===== config.mk =====
export PLATFORM = ihp-sg13g2
export DESIGN_NAME = dp_rr_sched_flat
export DESIGN_NICKNAME = d
export VERILOG_FILES = /design/src/rtl/dp_rr_sched_if.sv /design/src/rtl/dp_rr_sched.sv /design/src/flat_wrapper.sv
export SDC_FILE = /design/constraint.sdc
export NUM_CORES = 1
export LEC_CHECK = 0
export BUFFER_PORTS_ARGS = -buffer_cell sg13g2_buf_2
export CELL_PAD_IN_SITES_DETAIL_PLACEMENT = 1
export CELL_PAD_IN_SITES_GLOBAL_PLACEMENT = 1
export CORE_MARGIN = 20
export CORE_UTILIZATION = 30
export CTS_BUF_LIST = sg13g2_buf_4
export CTS_CLUSTER_DIAMETER = 120
export DETAILED_ROUTE_END_ITERATION = 10
export PLACE_DENSITY_LB_ADDON = 0.1
export SYNTH_ARGS = -nofsm -noshare
export SYNTH_HDL_FRONTEND = slang
export SYNTH_SLANG_ARGS = --single-unit

===== constraint.sdc =====
create_clock -name clk -period 4.5 [get_ports clk]
set_clock_uncertainty 0.05 [all_clocks]
set_input_delay 0.675 -clock clk [delete_from_list [all_inputs] [get_ports clk]]
set_output_delay 0.675 -clock clk [all_outputs]
set_load 0.03 [all_outputs]

===== src/rtl/dp_rr_sched_if.sv =====
// dp_rr_sched_if: requester, pipeline and status bundle for dp_rr_sched.
// slave = scheduler side, master = requesters/pipeline/consumer side.
//   req_vld_i/req_dat_i/req_last_i/req_rdy_o : per-requester valid/ready beats
//   dp_vld_o/dp_dat_o/dp_id_o/dp_stall_o     : pipeline inject and stall
//   dp_out_vld_i/out_rdy_i                   : pipeline head and consumer ready
//   occ_o/idle_o                             : occupancy and drain status
interface dp_rr_sched_if #(
  parameter int R = 4,
  parameter int W = 32,
  parameter int D = 4
);
  localparam int IDW = $clog2(R);
  localparam int OCW = $clog2(D + 1);

  logic [R-1:0]        req_vld_i;
  logic [R-1:0][W-1:0] req_dat_i;
  logic [R-1:0]        req_last_i;
  logic [R-1:0]        req_rdy_o;
  logic                dp_vld_o;
  logic [W-1:0]        dp_dat_o;
  logic [IDW-1:0]      dp_id_o;
  logic                dp_stall_o;
  logic                dp_out_vld_i;
  logic                out_rdy_i;
  logic [OCW-1:0]      occ_o;
  logic                idle_o;

  modport slave (
    input  req_vld_i,
    input  req_dat_i,
    input  req_last_i,
    input  dp_out_vld_i,
    input  out_rdy_i,
    output req_rdy_o,
    output dp_vld_o,
    output dp_dat_o,
    output dp_id_o,
    output dp_stall_o,
    output occ_o,
    output idle_o
  );

  modport master (
    output req_vld_i,
    output req_dat_i,
    output req_last_i,
    output dp_out_vld_i,
    output out_rdy_i,
    input  req_rdy_o,
    input  dp_vld_o,
    input  dp_dat_o,
    input  dp_id_o,
    input  dp_stall_o,
    input  occ_o,
    input  idle_o
  );
endinterface


===== src/rtl/dp_rr_sched.sv =====
// dp_rr_sched: round-robin scheduler sharing one stallable pipeline.
// Ports: clk, arst (async, active-high), bus (dp_rr_sched_if.slave).
//   Grants are held for whole packets (until req_last_i).
//   Stall = pipeline head valid and consumer not ready.
//   occ_o counts beats resident in the pipeline; idle_o flags drain.
module dp_rr_sched #(
  parameter int R = 4,
  parameter int W = 32,
  parameter int D = 4
) (
  input logic          clk,
  input logic          arst,
  dp_rr_sched_if.slave bus
);
  localparam int IDW = $clog2(R);
  localparam int OCW = $clog2(D + 1);
  localparam logic [OCW-1:0] OCC_MAX = OCW'(D);

  typedef enum logic {
    S_IDLE,
    S_LOCKED
  } state_t;

  state_t          r_state;
  state_t          w_state_nxt;
  logic [IDW-1:0]  r_rr_ptr;
  logic [IDW-1:0]  w_ptr_nxt;
  logic [IDW-1:0]  r_lock_id;
  logic [IDW-1:0]  w_lock_nxt;
  logic [OCW-1:0]  r_occ;
  logic [OCW-1:0]  w_occ_nxt;

  logic [IDW-1:0]  w_win;
  logic            w_win_vld;
  logic            w_stall;
  logic            w_accept;
  logic            w_last;
  logic            w_inc;
  logic            w_dec;

  // (a + k) mod R, for a < R and k < R
  function automatic logic [IDW-1:0] wrap_add(
    input logic [IDW-1:0] a,
    input int unsigned    k
  );
    logic [IDW:0] s;
    s = {1'b0, a} + (IDW+1)'(k);
    if (s >= (IDW+1)'(R)) s = s - (IDW+1)'(R);
    return s[IDW-1:0];
  endfunction

  assign w_stall = bus.dp_out_vld_i & ~bus.out_rdy_i;

  // LOCKED looks only at lock_id, so other valids never reach rdy.
  // IDLE scans downward so the candidate nearest rr_ptr wins.
  always_comb begin
    w_win     = r_rr_ptr;
    w_win_vld = 1'b0;
    if (r_state == S_LOCKED) begin
      w_win     = r_lock_id;
      w_win_vld = bus.req_vld_i[r_lock_id];
    end else begin
      for (int k = R - 1; k >= 0; k--) begin
        if (bus.req_vld_i[wrap_add(r_rr_ptr, k)]) begin
          w_win     = wrap_add(r_rr_ptr, k);
          w_win_vld = 1'b1;
        end
      end
    end
  end

  // Holding reset also blocks injection so outputs stay quiet.
  assign w_accept = w_win_vld & ~w_stall & ~arst;
  assign w_last   = bus.req_last_i[w_win];

  assign bus.req_rdy_o  = w_accept ?
    ({{(R-1){1'b0}}, 1'b1} << w_win) : '0;
  assign bus.dp_vld_o   = w_accept;
  assign bus.dp_dat_o   = w_accept ? bus.req_dat_i[w_win] : '0;
  assign bus.dp_id_o    = w_accept ? w_win : '0;
  assign bus.dp_stall_o = w_stall;
  assign bus.occ_o      = r_occ;
  assign bus.idle_o     = (r_occ == '0) && (r_state == S_IDLE);

  always_comb begin
    w_state_nxt = r_state;
    w_ptr_nxt   = r_rr_ptr;
    w_lock_nxt  = r_lock_id;
    unique case (r_state)
      S_IDLE: begin
        if (w_accept) begin
          if (w_last) begin
            w_ptr_nxt = wrap_add(w_win, 1);
          end else begin
            w_state_nxt = S_LOCKED;
            w_lock_nxt  = w_win;
          end
        end
      end
      S_LOCKED: begin
        if (w_accept && w_last) begin
          w_state_nxt = S_IDLE;
          w_ptr_nxt   = wrap_add(r_lock_id, 1);
        end
      end
      default: w_state_nxt = S_IDLE;
    endcase
  end

  assign w_inc = w_accept;
  assign w_dec = bus.dp_out_vld_i & bus.out_rdy_i;

  always_comb begin
    w_occ_nxt = r_occ;
    case ({w_inc, w_dec})
      2'b10:   w_occ_nxt = r_occ + 1'b1;
      2'b01:   w_occ_nxt = r_occ - 1'b1;
      default: w_occ_nxt = r_occ;
    endcase
  end

  always_ff @(posedge clk or posedge arst) begin
    if (arst) begin
      r_state   <= S_IDLE;
      r_rr_ptr  <= '0;
      r_lock_id <= '0;
      r_occ     <= '0;
    end else begin
      r_state   <= w_state_nxt;
      r_rr_ptr  <= w_ptr_nxt;
      r_lock_id <= w_lock_nxt;
      r_occ     <= w_occ_nxt;
    end
  end

  a_rdy_onehot: assert property (
    @(posedge clk) disable iff (arst)
    $onehot0(bus.req_rdy_o));

  a_vld_nostall: assert property (
    @(posedge clk) disable iff (arst)
    bus.dp_vld_o |-> !bus.dp_stall_o);

  a_occ_max: assert property (
    @(posedge clk) disable iff (arst)
    r_occ <= OCC_MAX);

  a_no_underflow: assert property (
    @(posedge clk) disable iff (arst)
    !(w_dec && (r_occ == '0)));
endmodule

===== src/flat_wrapper.sv =====
// flat-port wrapper written by rule: the top's interface ports become plain ports
module dp_rr_sched_flat 
#(
  parameter int R = 4,
  parameter int W = 32,
  parameter int D = 4
)
  (clk, arst, bus_req_vld_i, bus_req_dat_i, bus_req_last_i, bus_dp_out_vld_i, bus_out_rdy_i, bus_req_rdy_o, bus_dp_vld_o, bus_dp_dat_o, bus_dp_id_o, bus_dp_stall_o, bus_occ_o, bus_idle_o);
  dp_rr_sched_if #(.R(R), .W(W), .D(D)) bus_i ();
  input logic clk;
  input logic arst;
  input wire logic [$bits(bus_i.req_vld_i)-1:0] bus_req_vld_i;
  input wire logic [$bits(bus_i.req_dat_i)-1:0] bus_req_dat_i;
  input wire logic [$bits(bus_i.req_last_i)-1:0] bus_req_last_i;
  input wire logic [$bits(bus_i.dp_out_vld_i)-1:0] bus_dp_out_vld_i;
  input wire logic [$bits(bus_i.out_rdy_i)-1:0] bus_out_rdy_i;
  output wire logic [$bits(bus_i.req_rdy_o)-1:0] bus_req_rdy_o;
  output wire logic [$bits(bus_i.dp_vld_o)-1:0] bus_dp_vld_o;
  output wire logic [$bits(bus_i.dp_dat_o)-1:0] bus_dp_dat_o;
  output wire logic [$bits(bus_i.dp_id_o)-1:0] bus_dp_id_o;
  output wire logic [$bits(bus_i.dp_stall_o)-1:0] bus_dp_stall_o;
  output wire logic [$bits(bus_i.occ_o)-1:0] bus_occ_o;
  output wire logic [$bits(bus_i.idle_o)-1:0] bus_idle_o;
  assign bus_i.req_vld_i = bus_req_vld_i;
  assign bus_i.req_dat_i = bus_req_dat_i;
  assign bus_i.req_last_i = bus_req_last_i;
  assign bus_i.dp_out_vld_i = bus_dp_out_vld_i;
  assign bus_i.out_rdy_i = bus_out_rdy_i;
  assign bus_req_rdy_o = bus_i.req_rdy_o;
  assign bus_dp_vld_o = bus_i.dp_vld_o;
  assign bus_dp_dat_o = bus_i.dp_dat_o;
  assign bus_dp_id_o = bus_i.dp_id_o;
  assign bus_dp_stall_o = bus_i.dp_stall_o;
  assign bus_occ_o = bus_i.occ_o;
  assign bus_idle_o = bus_i.idle_o;
  dp_rr_sched #(.R(R), .W(W), .D(D)) u_core (.clk(clk), .arst(arst), .bus(bus_i));
endmodule

# After elaboration in Yosys (flattened, before gate mapping)
# Cells that the tools add are included.
# classes
n_lt_le_gt_ge	12
n_addsub	13
muxes	46
shifts	1
bitwise	9
eq_ne	5
n_reduce_logical	6
# ops
op	n
$bmux W32 S2	1
$mux W32	2
$mux W2	19
$lt A2 B3 Y1 const B	6
$ge A3 B3 Y1 const B	5
$mux W1	14
$bmux W1 S2	6
$sub A2 B1 Y2 const B	6
$add A2 B1 Y3 const B	3
$add A2 B2 Y3 const B	2
$pmux W3 S2	1
$reduce_and A3 Y1	2
$not A1 Y1	5
$and A1 B1 Y1	4
$mux W4	1
$ne A2 B1 Y1 const B	2
$pmux W2 S2	1
$shl A1 B2 Y4 const A	1
$add A3 B1 Y3 const B	1
$ge A2 B3 Y1 const B	1
$logic_not A3 Y1	1
$sub A3 B1 Y3 const B	1
$eq A2 B1 Y1 const B	1
$eq A2 B2 Y1 const B	1
4 further kinds	5
# word_totals
word_cells	96
ff_bits	8
output_inout_bits	44

# Depth between registers and ports, before layout
# Gate-level depths: netlist of the first run.
# logic_depth
ltp_word	17
depth_mapped	9
depth_no_buf	7

# Worst setup path after synthesis of the first run
# No wires, ideal clock.
# synth_timing
kind	input -> output
startpoint	in bus_req_vld_i[0]
endpoint	out bus_req_rdy_o[1]
arrival_time_ps	1691
n_path_buf	2
t_required_ps	3775
setup_slack_ps	2084
path_stages	7
path_cell_list	nor2b_1 -> or3_1 -> a221oi_1 -> a21oi_1 -> buf_2 -> buf_1 -> nor3_1
# synth_between
elab_chain_len	10
elab_cells_between_ends	24
classes_between	shift (1); mux (21); bitwise (2)
# synth_rtl
item	line	text
start: declaration	flat_wrapper.sv:12	input wire logic [$bits(bus_i.req_vld_i)-1:0] bus_req_vld_i;
$bmux W1 S2	dp_rr_sched.sv:64	if (bus.req_vld_i[wrap_add(r_rr_ptr, k)]) begin
$mux W1 (not written as such)	dp_rr_sched.sv:64	
$mux W1 (4 in a row)	dp_rr_sched.sv:64	
$mux W1	dp_rr_sched.sv:59	if (r_state == S_LOCKED) begin
$and A1 B1 Y1 (2 in a row)	dp_rr_sched.sv:73	assign w_accept = w_win_vld & ~w_stall & ~arst;
$mux W4 (*)	dp_rr_sched.sv:76	assign bus.req_rdy_o = w_accept ?
end: declaration	flat_wrapper.sv:17	output wire logic [$bits(bus_i.req_rdy_o)-1:0] bus_req_rdy_o;
# Mark *: on every way between the ends. The rest lies on a longest branch, timed or not. The select of a mux whose other input is x is not followed.

# Worst setup path in the final report of the first run
# layout_timing
startpoint	in bus_req_vld_i[0]
endpoint	out bus_dp_dat_o[19]
# layout_between
elab_chain_len	10
elab_cells_between_ends	25
classes_between	mux (23); bitwise (2)
# layout_rtl
item	line	text
$bmux W1 S2	dp_rr_sched.sv:64	
$mux W1 (not written as such)	dp_rr_sched.sv:64	
$mux W2 or $mux W1 (tied branches) (4 in a row)	dp_rr_sched.sv:64	
$mux W2 or $mux W1 (tied branches)	dp_rr_sched.sv:59	
$bmux W32 S2 or $and A1 B1 Y1 (tied branches)	dp_rr_sched.sv:79, dp_rr_sched.sv:73	
$mux W32 (not written as such) or $and A1 B1 Y1 (tied branches)	dp_rr_sched.sv:79, dp_rr_sched.sv:73	
$mux W32 (*)	dp_rr_sched.sv:79	assign bus.dp_dat_o = w_accept ? bus.req_dat_i[w_win] : '0;
end: declaration	flat_wrapper.sv:19	output wire logic [$bits(bus_i.dp_dat_o)-1:0] bus_dp_dat_o;
# Marks and branches as above.

==> results of run 1 <==
final cells by class:
type / count / area, um2
fillers: 691 / 4790
multi-input cells: 136 / 2300
repair buffers: 201 / 1790
flip-flops and latches: 8 / 392
clock buffers: 3 / 43.5
inverters: 5 / 29.0
synth_stat cells, drive strengths merged:
cell type,instances
nor2b,4
xnor2,2
or3,1
nor4,1
a21oi,8
nand3,1
o21ai,5
buf,14
and2,38
or4,1
dfrbpq,8
nand3b,2
nor3,5
a22oi,4
xor2,1
nand2b,1
nand2,10
inv,5
mux2,6
nor2,10
and3,1
a221oi,1
mux4,34
layout by cell type (no fill, tap or decap), types with 3 or more instances in the layout:
| cell | count |
|---|---|
| mux4_1 | 34 |
| a22oi_1 | 4 |
| nor3_1 | 4 |
| and2_1 | 38 |
| buf_1 | 18 |
| a21oi_1 | 8 |
| dfrbpq_1 | 8 |
| mux2_1 | 5 |
| buf_4 | 3 |
| nand2_1 | 10 |
| buf_2 | 183 |
| nor2_1 | 10 |
| nor2b_1 | 4 |
| o21ai_1 | 5 |
| inv_1 | 4 |
cells by family after synthesis:
logic type	Yosys count	synth area share
buffers and inverters	19	0.0868
muxes	40	0.477
DFF	8	0.133
AOI/OAI and AO/OA	18	0.0597
and+or+nand+nor	75	0.228
xor gates and xnor gates	3	0.0148
critical path: stages:
cell	delay, ps
buf_2	80
nor2b_1	130
nor3_1	60
o21ai_1	140
and2_1	200
buf_1	180
buf_1	370
mux4_1	320
and2_1	80
buf_2	110
state kept, by name, indices dropped and copies added, names as in the netlist:
signal,count
u_core.bus.occ_o,3
u_core.r_state,1
u_core.r_rr_ptr,2
u_core.r_lock_id,2
path summary, 6_finish.rpt:
| kind | from | endpoint | slack (ps) | cells past startpoint |
|---|---|---|---|---|
| worst max register to register | u_core.r_rr_ptr[0] | u_core.r_rr_ptr[0] | 2710 | 10 |
| max in group asynchronous | arst | u_core.r_lock_id[1] | 3450 | 3 |
| worst min-delay path | u_core.bus.occ_o[2] | u_core.bus.occ_o[2] | 250 | 1 |
| min in group asynchronous | arst | u_core.bus.occ_o[0] | 920 | 3 |
| worst min register to register | u_core.bus.occ_o[2] | u_core.bus.occ_o[2] | 250 | 1 |
| worst max-delay path | bus_req_vld_i[0] | bus_dp_dat_o[19] | 1430 | 10 |
power by group through the flow:
stage,clock network [mW],logic [mW],registers (mW)
2_1_floorplan,0,0.854,0.169
3_3_place_gp,0,1.01,0.166
3_5_place_dp,0,1.01,0.167
4_1_cts,0.0395,1.02,0.166
5_1_grt,0.0438,1.06,0.169
6_report,0.0391,1.01,0.165
per-layer routing:
layer,vias up,wire length (um)
Metal1,1041,-
Metal2,827,6650
Metal3,4,5170
Metal4,0,41
Metal5,-,0
==> run_results.csv, run 1 <==
group,metric,value,unit
yosys,seq_area_frac_synth,0.133,
placement,placed_area,0.00451,mm2
placement,dp_hpwl,10.8,mm
routing,dr.pass1.iters,4,
sta,finalHoldViolCount,0,
sta,tns,0,ps
cells_and_area,fin_area,0.00455,mm2
cts,clk_pin_slew_worst_paths,30,ps
sta,fmax,325,MHz
sta,drv_fanout,0,
grt,grt_util_metal2,0.202,
cts,clk_path_buf_depth,2,
floorplanning,fp-row-count,25,
grt,grt_pass1_vias,2161,
yosys,yosysTopAreaCell,"mux4_1",
grt,grtUsagemetal4,0,
cells_and_area,syn2layout_area_growth,54.6,%
sta,period_share,0.683,
placement,place_inst,350,
floorplanning,start_util,0.315,
cells_and_area,fin_util,0.487,
pwr,combinationalPowerShare,0.832,
pwr,p_switching,0.470,mW
sta,tightest_slew,403,ps
floorplanning,ios,184,
cts,cts_made_buffers,3,
pwr,ir_drop,2.32,mV
grt,grt_max_degree,9,
cells_and_area,fin_nets,495,
routing,wire_per_inst,33.6,um
pwr,intPower,0.741,mW
sta,rsz0062_at_grt,"no",
yosys,synth_area,0.00295,mm2
routing,routed_wl,11.9,mm
worst_setup_path,required,3770,ps
cts,ctsHtreeMaxLevel,1,
cells_and_area,drive_above_1_share,0.535,
cts,cts_hold_buf,0,
cells_and_area,n_antenna_cell,0,
floorplanning,coreArea,0.00934,mm2
worst_setup_path,cp.arrival,2350,ps
pwr,p_total,1.21,mW
worst_setup_path,cp-end-kind,"output pin",
cts,insertion_delay,160,ps
yosys,yosys.cell_types.count,30,
floorplanning,die-area,0.0194,mm2
pwr,switching_share,0.388,
pwr,p_seq_frac,0.136,
yosys,syn_nets,303,
pwr,power_density,266,mW/mm2
worst_setup_path,worstSetupStartpointType,"input port",
grt,antenna_found_initial,0,
pwr,power.share.clock,0.032,
grt,busiest_layer,"Metal2",
cts,post_cts.repair.setup_buffers,0,
worst_setup_path,path_class,"in2out",
sta,maxSlewViolCount,0,
grt,use_metal3,0.127,
grt,grt_pass1_wl,16.6,mm
sta,setup_slack,1430,ps
routing,drtIter0Drc,52,
placement,dp_slack,1430,ps
sta,fin_crit,3070,ps
routing,vias,1872,
worst_setup_path,crit_fanout,8,
routing,routed_via_density,5.30,
yosys,synth_cells,163,
min_path,hold_path_class,"reg2reg",
grt,grt_usage,0.0798,
sta,finalSetupViolCount,0,
pwr,power_leakage,298,nW
yosys,ys_ff_latch,8,
floorplanning,die-width,139,um
cts,cts-root-buf,"buf_4",
grt,overflow,0,
placement,gp_congestion,0.645,
yosys,yosys_warnings,1,
cells_and_area,stdcell_count,353,
floorplanning,die_y,139,um
yosys,synth_top_area_frac,0.440,
cts,ctsResizeCount,0,
cts,cts_sinks,8,
yosys,avgSynthCellArea,18.1,um2
yosys,ys_top_cells_by_area,"mux4_1 (44%), dfrbpq_1 (13%), and2_1 (12%)",
sta,slew_headroom,0.839,
routing,drc_errors,0,
placement,port_buffers,183,
sta,fin_hold_ws,245,ps
routing,drtAntennaViolNets,0,
cts,cts_tree,"built",
floorplanning,nWellTaps,0,
run_status,outcome,"completed",
flow_run,cap_violations,0,
(Power assumes the default switching activity.)
==> run 2: changes to the inputs <==
CORE_UTILIZATION = 28   (was 30)
clock period = 2.85 ns   (was 4.5 ns; I/O delays follow)
==> run_results.csv, run 2 (synthesis results as in run 1) <==
group,metric,value,unit
min_path,hp-start,"u_core.bus.occ_o[2]",
cts,cts-root-buf,"buf_4",
sta,slew_headroom,0.890,
cells_and_area,largest_reg_flops,3,
sta,drv_fanout,0,
routing,drc_errors,0,
worst_setup_path,cp.arrival,1870,ps
sta,tns,0,ps
flow_run,cap_violations,0,
cells_and_area,fin_nets,497,
cells_and_area,final_cell_mix,"buf_2 (184), and2_1 (38), mux4_1 (34), buf_1 (15)",
min_path,hold_depth,1,
min_path,whs_endpoint,"u_core.bus.occ_o[2]",
routing,drtAntennaViolNets,0,
routing,routed_wl,12.1,mm
sta,maxSlewViolCount,0,
routing,vias,1930,
grt,grt_pass1_wl,16.9,mm
cts,ctsResizeCount,0,
cts,cts_made_buffers,3,
worst_setup_path,cp-end-kind,"output pin",
floorplanning,start_util,0.293,
floorplanning,nWellTaps,0,
sta,fmax,426,MHz
sta,fin_hold_ws,244,ps
cts,insertion_delay,160,ps
cells_and_area,fillerInstances,752,
worst_setup_path,rr_endpoint,"u_core.r_rr_ptr[1]",
grt,grt_usage,0.0777,
pwr,power_density,425,mW/mm2
cts,cts_hold_buf,0,
sta,setup_slack,505,ps
routing,drtIter0Drc,75,
placement,place_inst,352,
worst_setup_path,reg2reg_from,"u_core.r_rr_ptr[0]",
cts,cts_sinks,8,
placement,port_buffers,183,
cts,cts_tree,"built",
cells_and_area,stdcell_count,355,
sta,finalHoldViolCount,0,
floorplanning,die-area,0.0203,mm2
cells_and_area,final_common_cell,"buf_2",
cells_and_area,syn2layout_area_growth,56.7,%
floorplanning,fp-row-count,26,
worst_setup_path,crit_fanout,7,
pwr,power_leakage,337,nW
routing,routed_via_density,5.44,
floorplanning,ios,184,
sta,period_share,0.823,
sta,finalSetupViolCount,0,
grt,overflow,0,
worst_setup_path,path_class,"in2out",
routing,wire_per_inst,34.0,um
placement,gp_congestion,0.658,
floorplanning,coreArea,0.0100,mm2
floorplanning,die_y,143,um
sta,fin_crit,2350,ps
pwr,ir_drop,3.35,mV
pwr,p_total,1.96,mW
cells_and_area,drive_above_1_share,0.546,
grt,grt_max_degree,9,
worst_setup_path,worstSetupStartpointType,"input port",
sta,tightest_slew,277,ps
worst_setup_path,r2r_cells,9,
cts,post_cts.repair.setup_buffers,0,
worst_setup_path,startpoint,"bus_req_vld_i[0]",
placement,dp_hpwl,10.9,mm
cts,clk_pin_slew_worst_paths,30,ps
min_path,hold_path_class,"reg2reg",
sta,rsz0062_at_grt,"no",
grt,antenna_found_initial,0,
cts,clk_path_buf_depth,2,
worst_setup_path,required,2370,ps
floorplanning,die-width,143,um
cells_and_area,n_antenna_cell,0,
cts,ctsHtreeMaxLevel,1,
grt,grt_pass1_vias,2126,
worst_setup_path,r2r_slack,1190,ps
placement,dp_slack,501,ps
run_status,outcome,"completed",
routing,dr.pass1.iters,5,
## run 2: worst max path at each step
stage / end / slack, ps / cells past startpoint
after floorplan: bus_req_rdy_o[1] / 930 / 7
after global placement: bus_dp_dat_o[5] / 510 / 10
after detailed placement: bus_dp_dat_o[15] / 500 / 10
after CTS: bus_dp_dat_o[15] / 490 / 10
after global routing: bus_dp_dat_o[4] / 350 / 10
final: bus_dp_dat_o[15] / 500 / 10
## run 2: power breakdown
| part | total, mW | internal, mW | switching [mW] |
|---|---|---|---|
| clock | 0.0621 | 0.0384 | 0.0234 |
| combinational | 1.64 | 0.950 | 0.692 |
| sequential | 0.260 | 0.220 | 0.0409 |
## run 2: critical path: stages
cell	delay, ps
buf_2	70
nor2b_1	130
nor3_1	70
o21ai_1	140
and2_1	270
buf_8	150
buf_4	150
mux4_1	260
and2_1	80
buf_2	110
## run 2: area by class of cell
| type | count | area (um2) | share of cell area |
|---|---|---|---|
| multi-input cells | 136 | 2300 | 0.498 |
| repair buffers | 203 | 1850 | 0.402 |
| flip-flops and latches | 8 | 392 | 0.0849 |
| clock buffers | 3 | 43.5 | 0.00943 |
| inverters | 5 | 29.0 | 0.00629 |
## run 2: layer usage
| metal | global-route usage | vias up | wire (um) |
|---|---|---|---|
| Metal2 | 0.215 | 865 | 7250 |
| Metal4 | 0 | 0 | 137 |
| Metal3 | 0.109 | 18 | 4690 |
| Metal5 | 0 | - | 0 |
| Metal1 | - | 1047 | - |
## run 2: per-stage QoR
step | util | cell area [um2]
after detailed placement | 0.455 | 4570
after floorplan | - | 2950
final | 0.460 | 4620
after CTS | 0.460 | 4620
after global placement | 0.455 | 4570
after global routing | 0.460 | 4620
==> run 3: changes to the inputs <==
clock period = 2.4 ns   (was 2.85 ns; I/O delays follow)
==> run_results.csv, run 3 (synthesis results as in run 1) <==
group,metric,value,unit
flow_run,cap_violations,0,
worst_setup_path,r2r_cells,8,
placement,placed_area,0.00455,mm2
floorplanning,coreArea,0.0100,mm2
worst_setup_path,path_cells,"buf_2 -> nor2b_1 -> nor3_1 -> o21ai_1 -> and2_1 -> buf_1 -> mux4_1 -> and2_1 -> buf_2",
min_path,hp-start,"u_core.bus.occ_o[2]",
worst_setup_path,cp_top_family,"buffers and inverters",
worst_setup_path,cp-end-kind,"output pin",
cts,clk_pin_slew_worst_paths,40,ps
sta,slew_headroom,0.848,
sta,fin_hold_ws,251,ps
routing,vias,1909,
floorplanning,nWellTaps,0,
cells_and_area,fin_util,0.457,
worst_setup_path,r2r_slack,650,ps
worst_setup_path,startpoint,"bus_req_vld_i[0]",
sta,setup_slack,210,ps
routing,routed_via_density,5.35,
worst_setup_path,reg2reg_from,"u_core.r_rr_ptr[0]",
cells_and_area,syn2layout_area_growth,55.7,%
pwr,power_density,503,mW/mm2
grt,overflow,0,
grt,grt_max_degree,9,
floorplanning,die-width,143,um
grt,grt_usage,0.0791,
worst_setup_path,required,1990,ps
cts,ctsResizeCount,0,
cells_and_area,final_cell_mix,"buf_2 (186), and2_1 (38), mux4_1 (34), buf_1 (19)",
worst_setup_path,crit_fanout,7,
cells_and_area,fin_nets,499,
routing,wl_metal3,4.78,mm
grt,grt_pass1_vias,2206,
cells_and_area,fin_area,0.00459,mm2
cts,cts_tree,"built",
min_path,hold_path_class,"reg2reg",
cts,insertion_delay,160,ps
sta,finalHoldViolCount,0,
cts,clk_path_buf_depth,2,
placement,gp_congestion,0.656,
cells_and_area,n_antenna_cell,0,
routing,routed_wl,12.3,mm
floorplanning,die_y,143,um
placement,dp_hpwl,11.1,mm
floorplanning,start_util,0.293,
cells_and_area,drive_above_1_share,0.538,
pwr,ir_drop,5.28,mV
pwr,power_leakage,340,nW
sta,tns,0,ps
cts,cts-root-buf,"buf_4",
sta,period_share,0.913,
floorplanning,ios,184,
routing,drtIter0Drc,52,
worst_setup_path,cp_slowest_cell,"buf_1",
sta,rsz0062_at_grt,"no",
cts,ctsHtreeMaxLevel,1,
worst_setup_path,critPathBufInv,3,
cts,post_cts.repair.setup_buffers,0,
min_path,hold_depth,1,
sta,fmax,457,MHz
worst_setup_path,cp.arrival,1780,ps
worst_setup_path,rr_endpoint,"u_core.r_lock_id[1]",
min_path,whs_endpoint,"u_core.bus.occ_o[2]",
cells_and_area,largest_reg_flops,3,
cts,cts_sinks,8,
floorplanning,fp-row-count,26,
run_status,outcome,"completed",
sta,fin_crit,2190,ps
routing,drc_errors,0,
routing,wl_metal2,7.39,mm
sta,finalSetupViolCount,0,
floorplanning,die-area,0.0203,mm2
routing,wire_per_inst,34.4,um
sta,maxSlewViolCount,0,
cells_and_area,final_common_cell,"buf_2",
worst_setup_path,path_class,"in2out",
grt,grt_pass1_wl,17.2,mm
routing,drtAntennaViolNets,0,
routing,dr.pass1.iters,4,
cts,cts_made_buffers,3,
sta,tightest_slew,382,ps
grt,antenna_found_initial,0,
worst_setup_path,max_stage_delay,320,ps
routing,wl_metal4,91,um
placement,port_buffers,183,
worst_setup_path,worstSetupStartpointType,"input port",
sta,drv_fanout,0,
placement,dp_slack,214,ps
cts,cts_hold_buf,0,
[run 3: changes by cell type in the layout (fill, tap and decap cells not counted)]
| cell | delta |
|---|---|
| buf_8 | -2 |
| buf_2 | +2 |
| buf_4 | -2 |
| buf_1 | +4 |
[run 3: layer usage]
metal | track usage | share of wire | up-vias
Metal5 | 0 | 0.00090 | -
Metal2 | 0.215 | 0.60 | 842
Metal3 | 0.114 | 0.39 | 16
Metal4 | 0 | 0.0074 | 2
Metal1 | - | - | 1049
[run 3: stage by stage]
step,instances,total power [mW]
floorplan,163,1.92
global placement,354,2.23
detailed placement,354,2.24
CTS,357,2.32
global route,357,2.43
finish,357,2.31
[run 3: worst max-delay path by stage]
stage	end	depth (start not counted)	slack, ps
after floorplan	bus_req_rdy_o[1]	7	610
after global placement	bus_dp_dat_o[0]	9	260
after detailed placement	bus_dp_dat_o[7]	9	210
after CTS	bus_dp_dat_o[7]	9	200
after global routing	bus_dp_dat_o[31]	9	90
final	bus_dp_dat_o[7]	9	210
[run 3: cell type report]
| cell class | instances | area [um2] |
|---|---|---|
| Fill cell | 743 | 5460 |
| Multi-Input combinational cell | 136 | 2300 |
| Timing Repair Buffer | 205 | 1830 |
| Sequential cell | 8 | 392 |
| Clock buffer | 3 | 43.5 |
| Inverter | 5 | 29.0 |
[run 3: power by group]
group          switching [mW]  internal, mW
registers              0.0509         0.261
logic                   0.826          1.09
clock network          0.0294        0.0457
total                   0.906          1.40
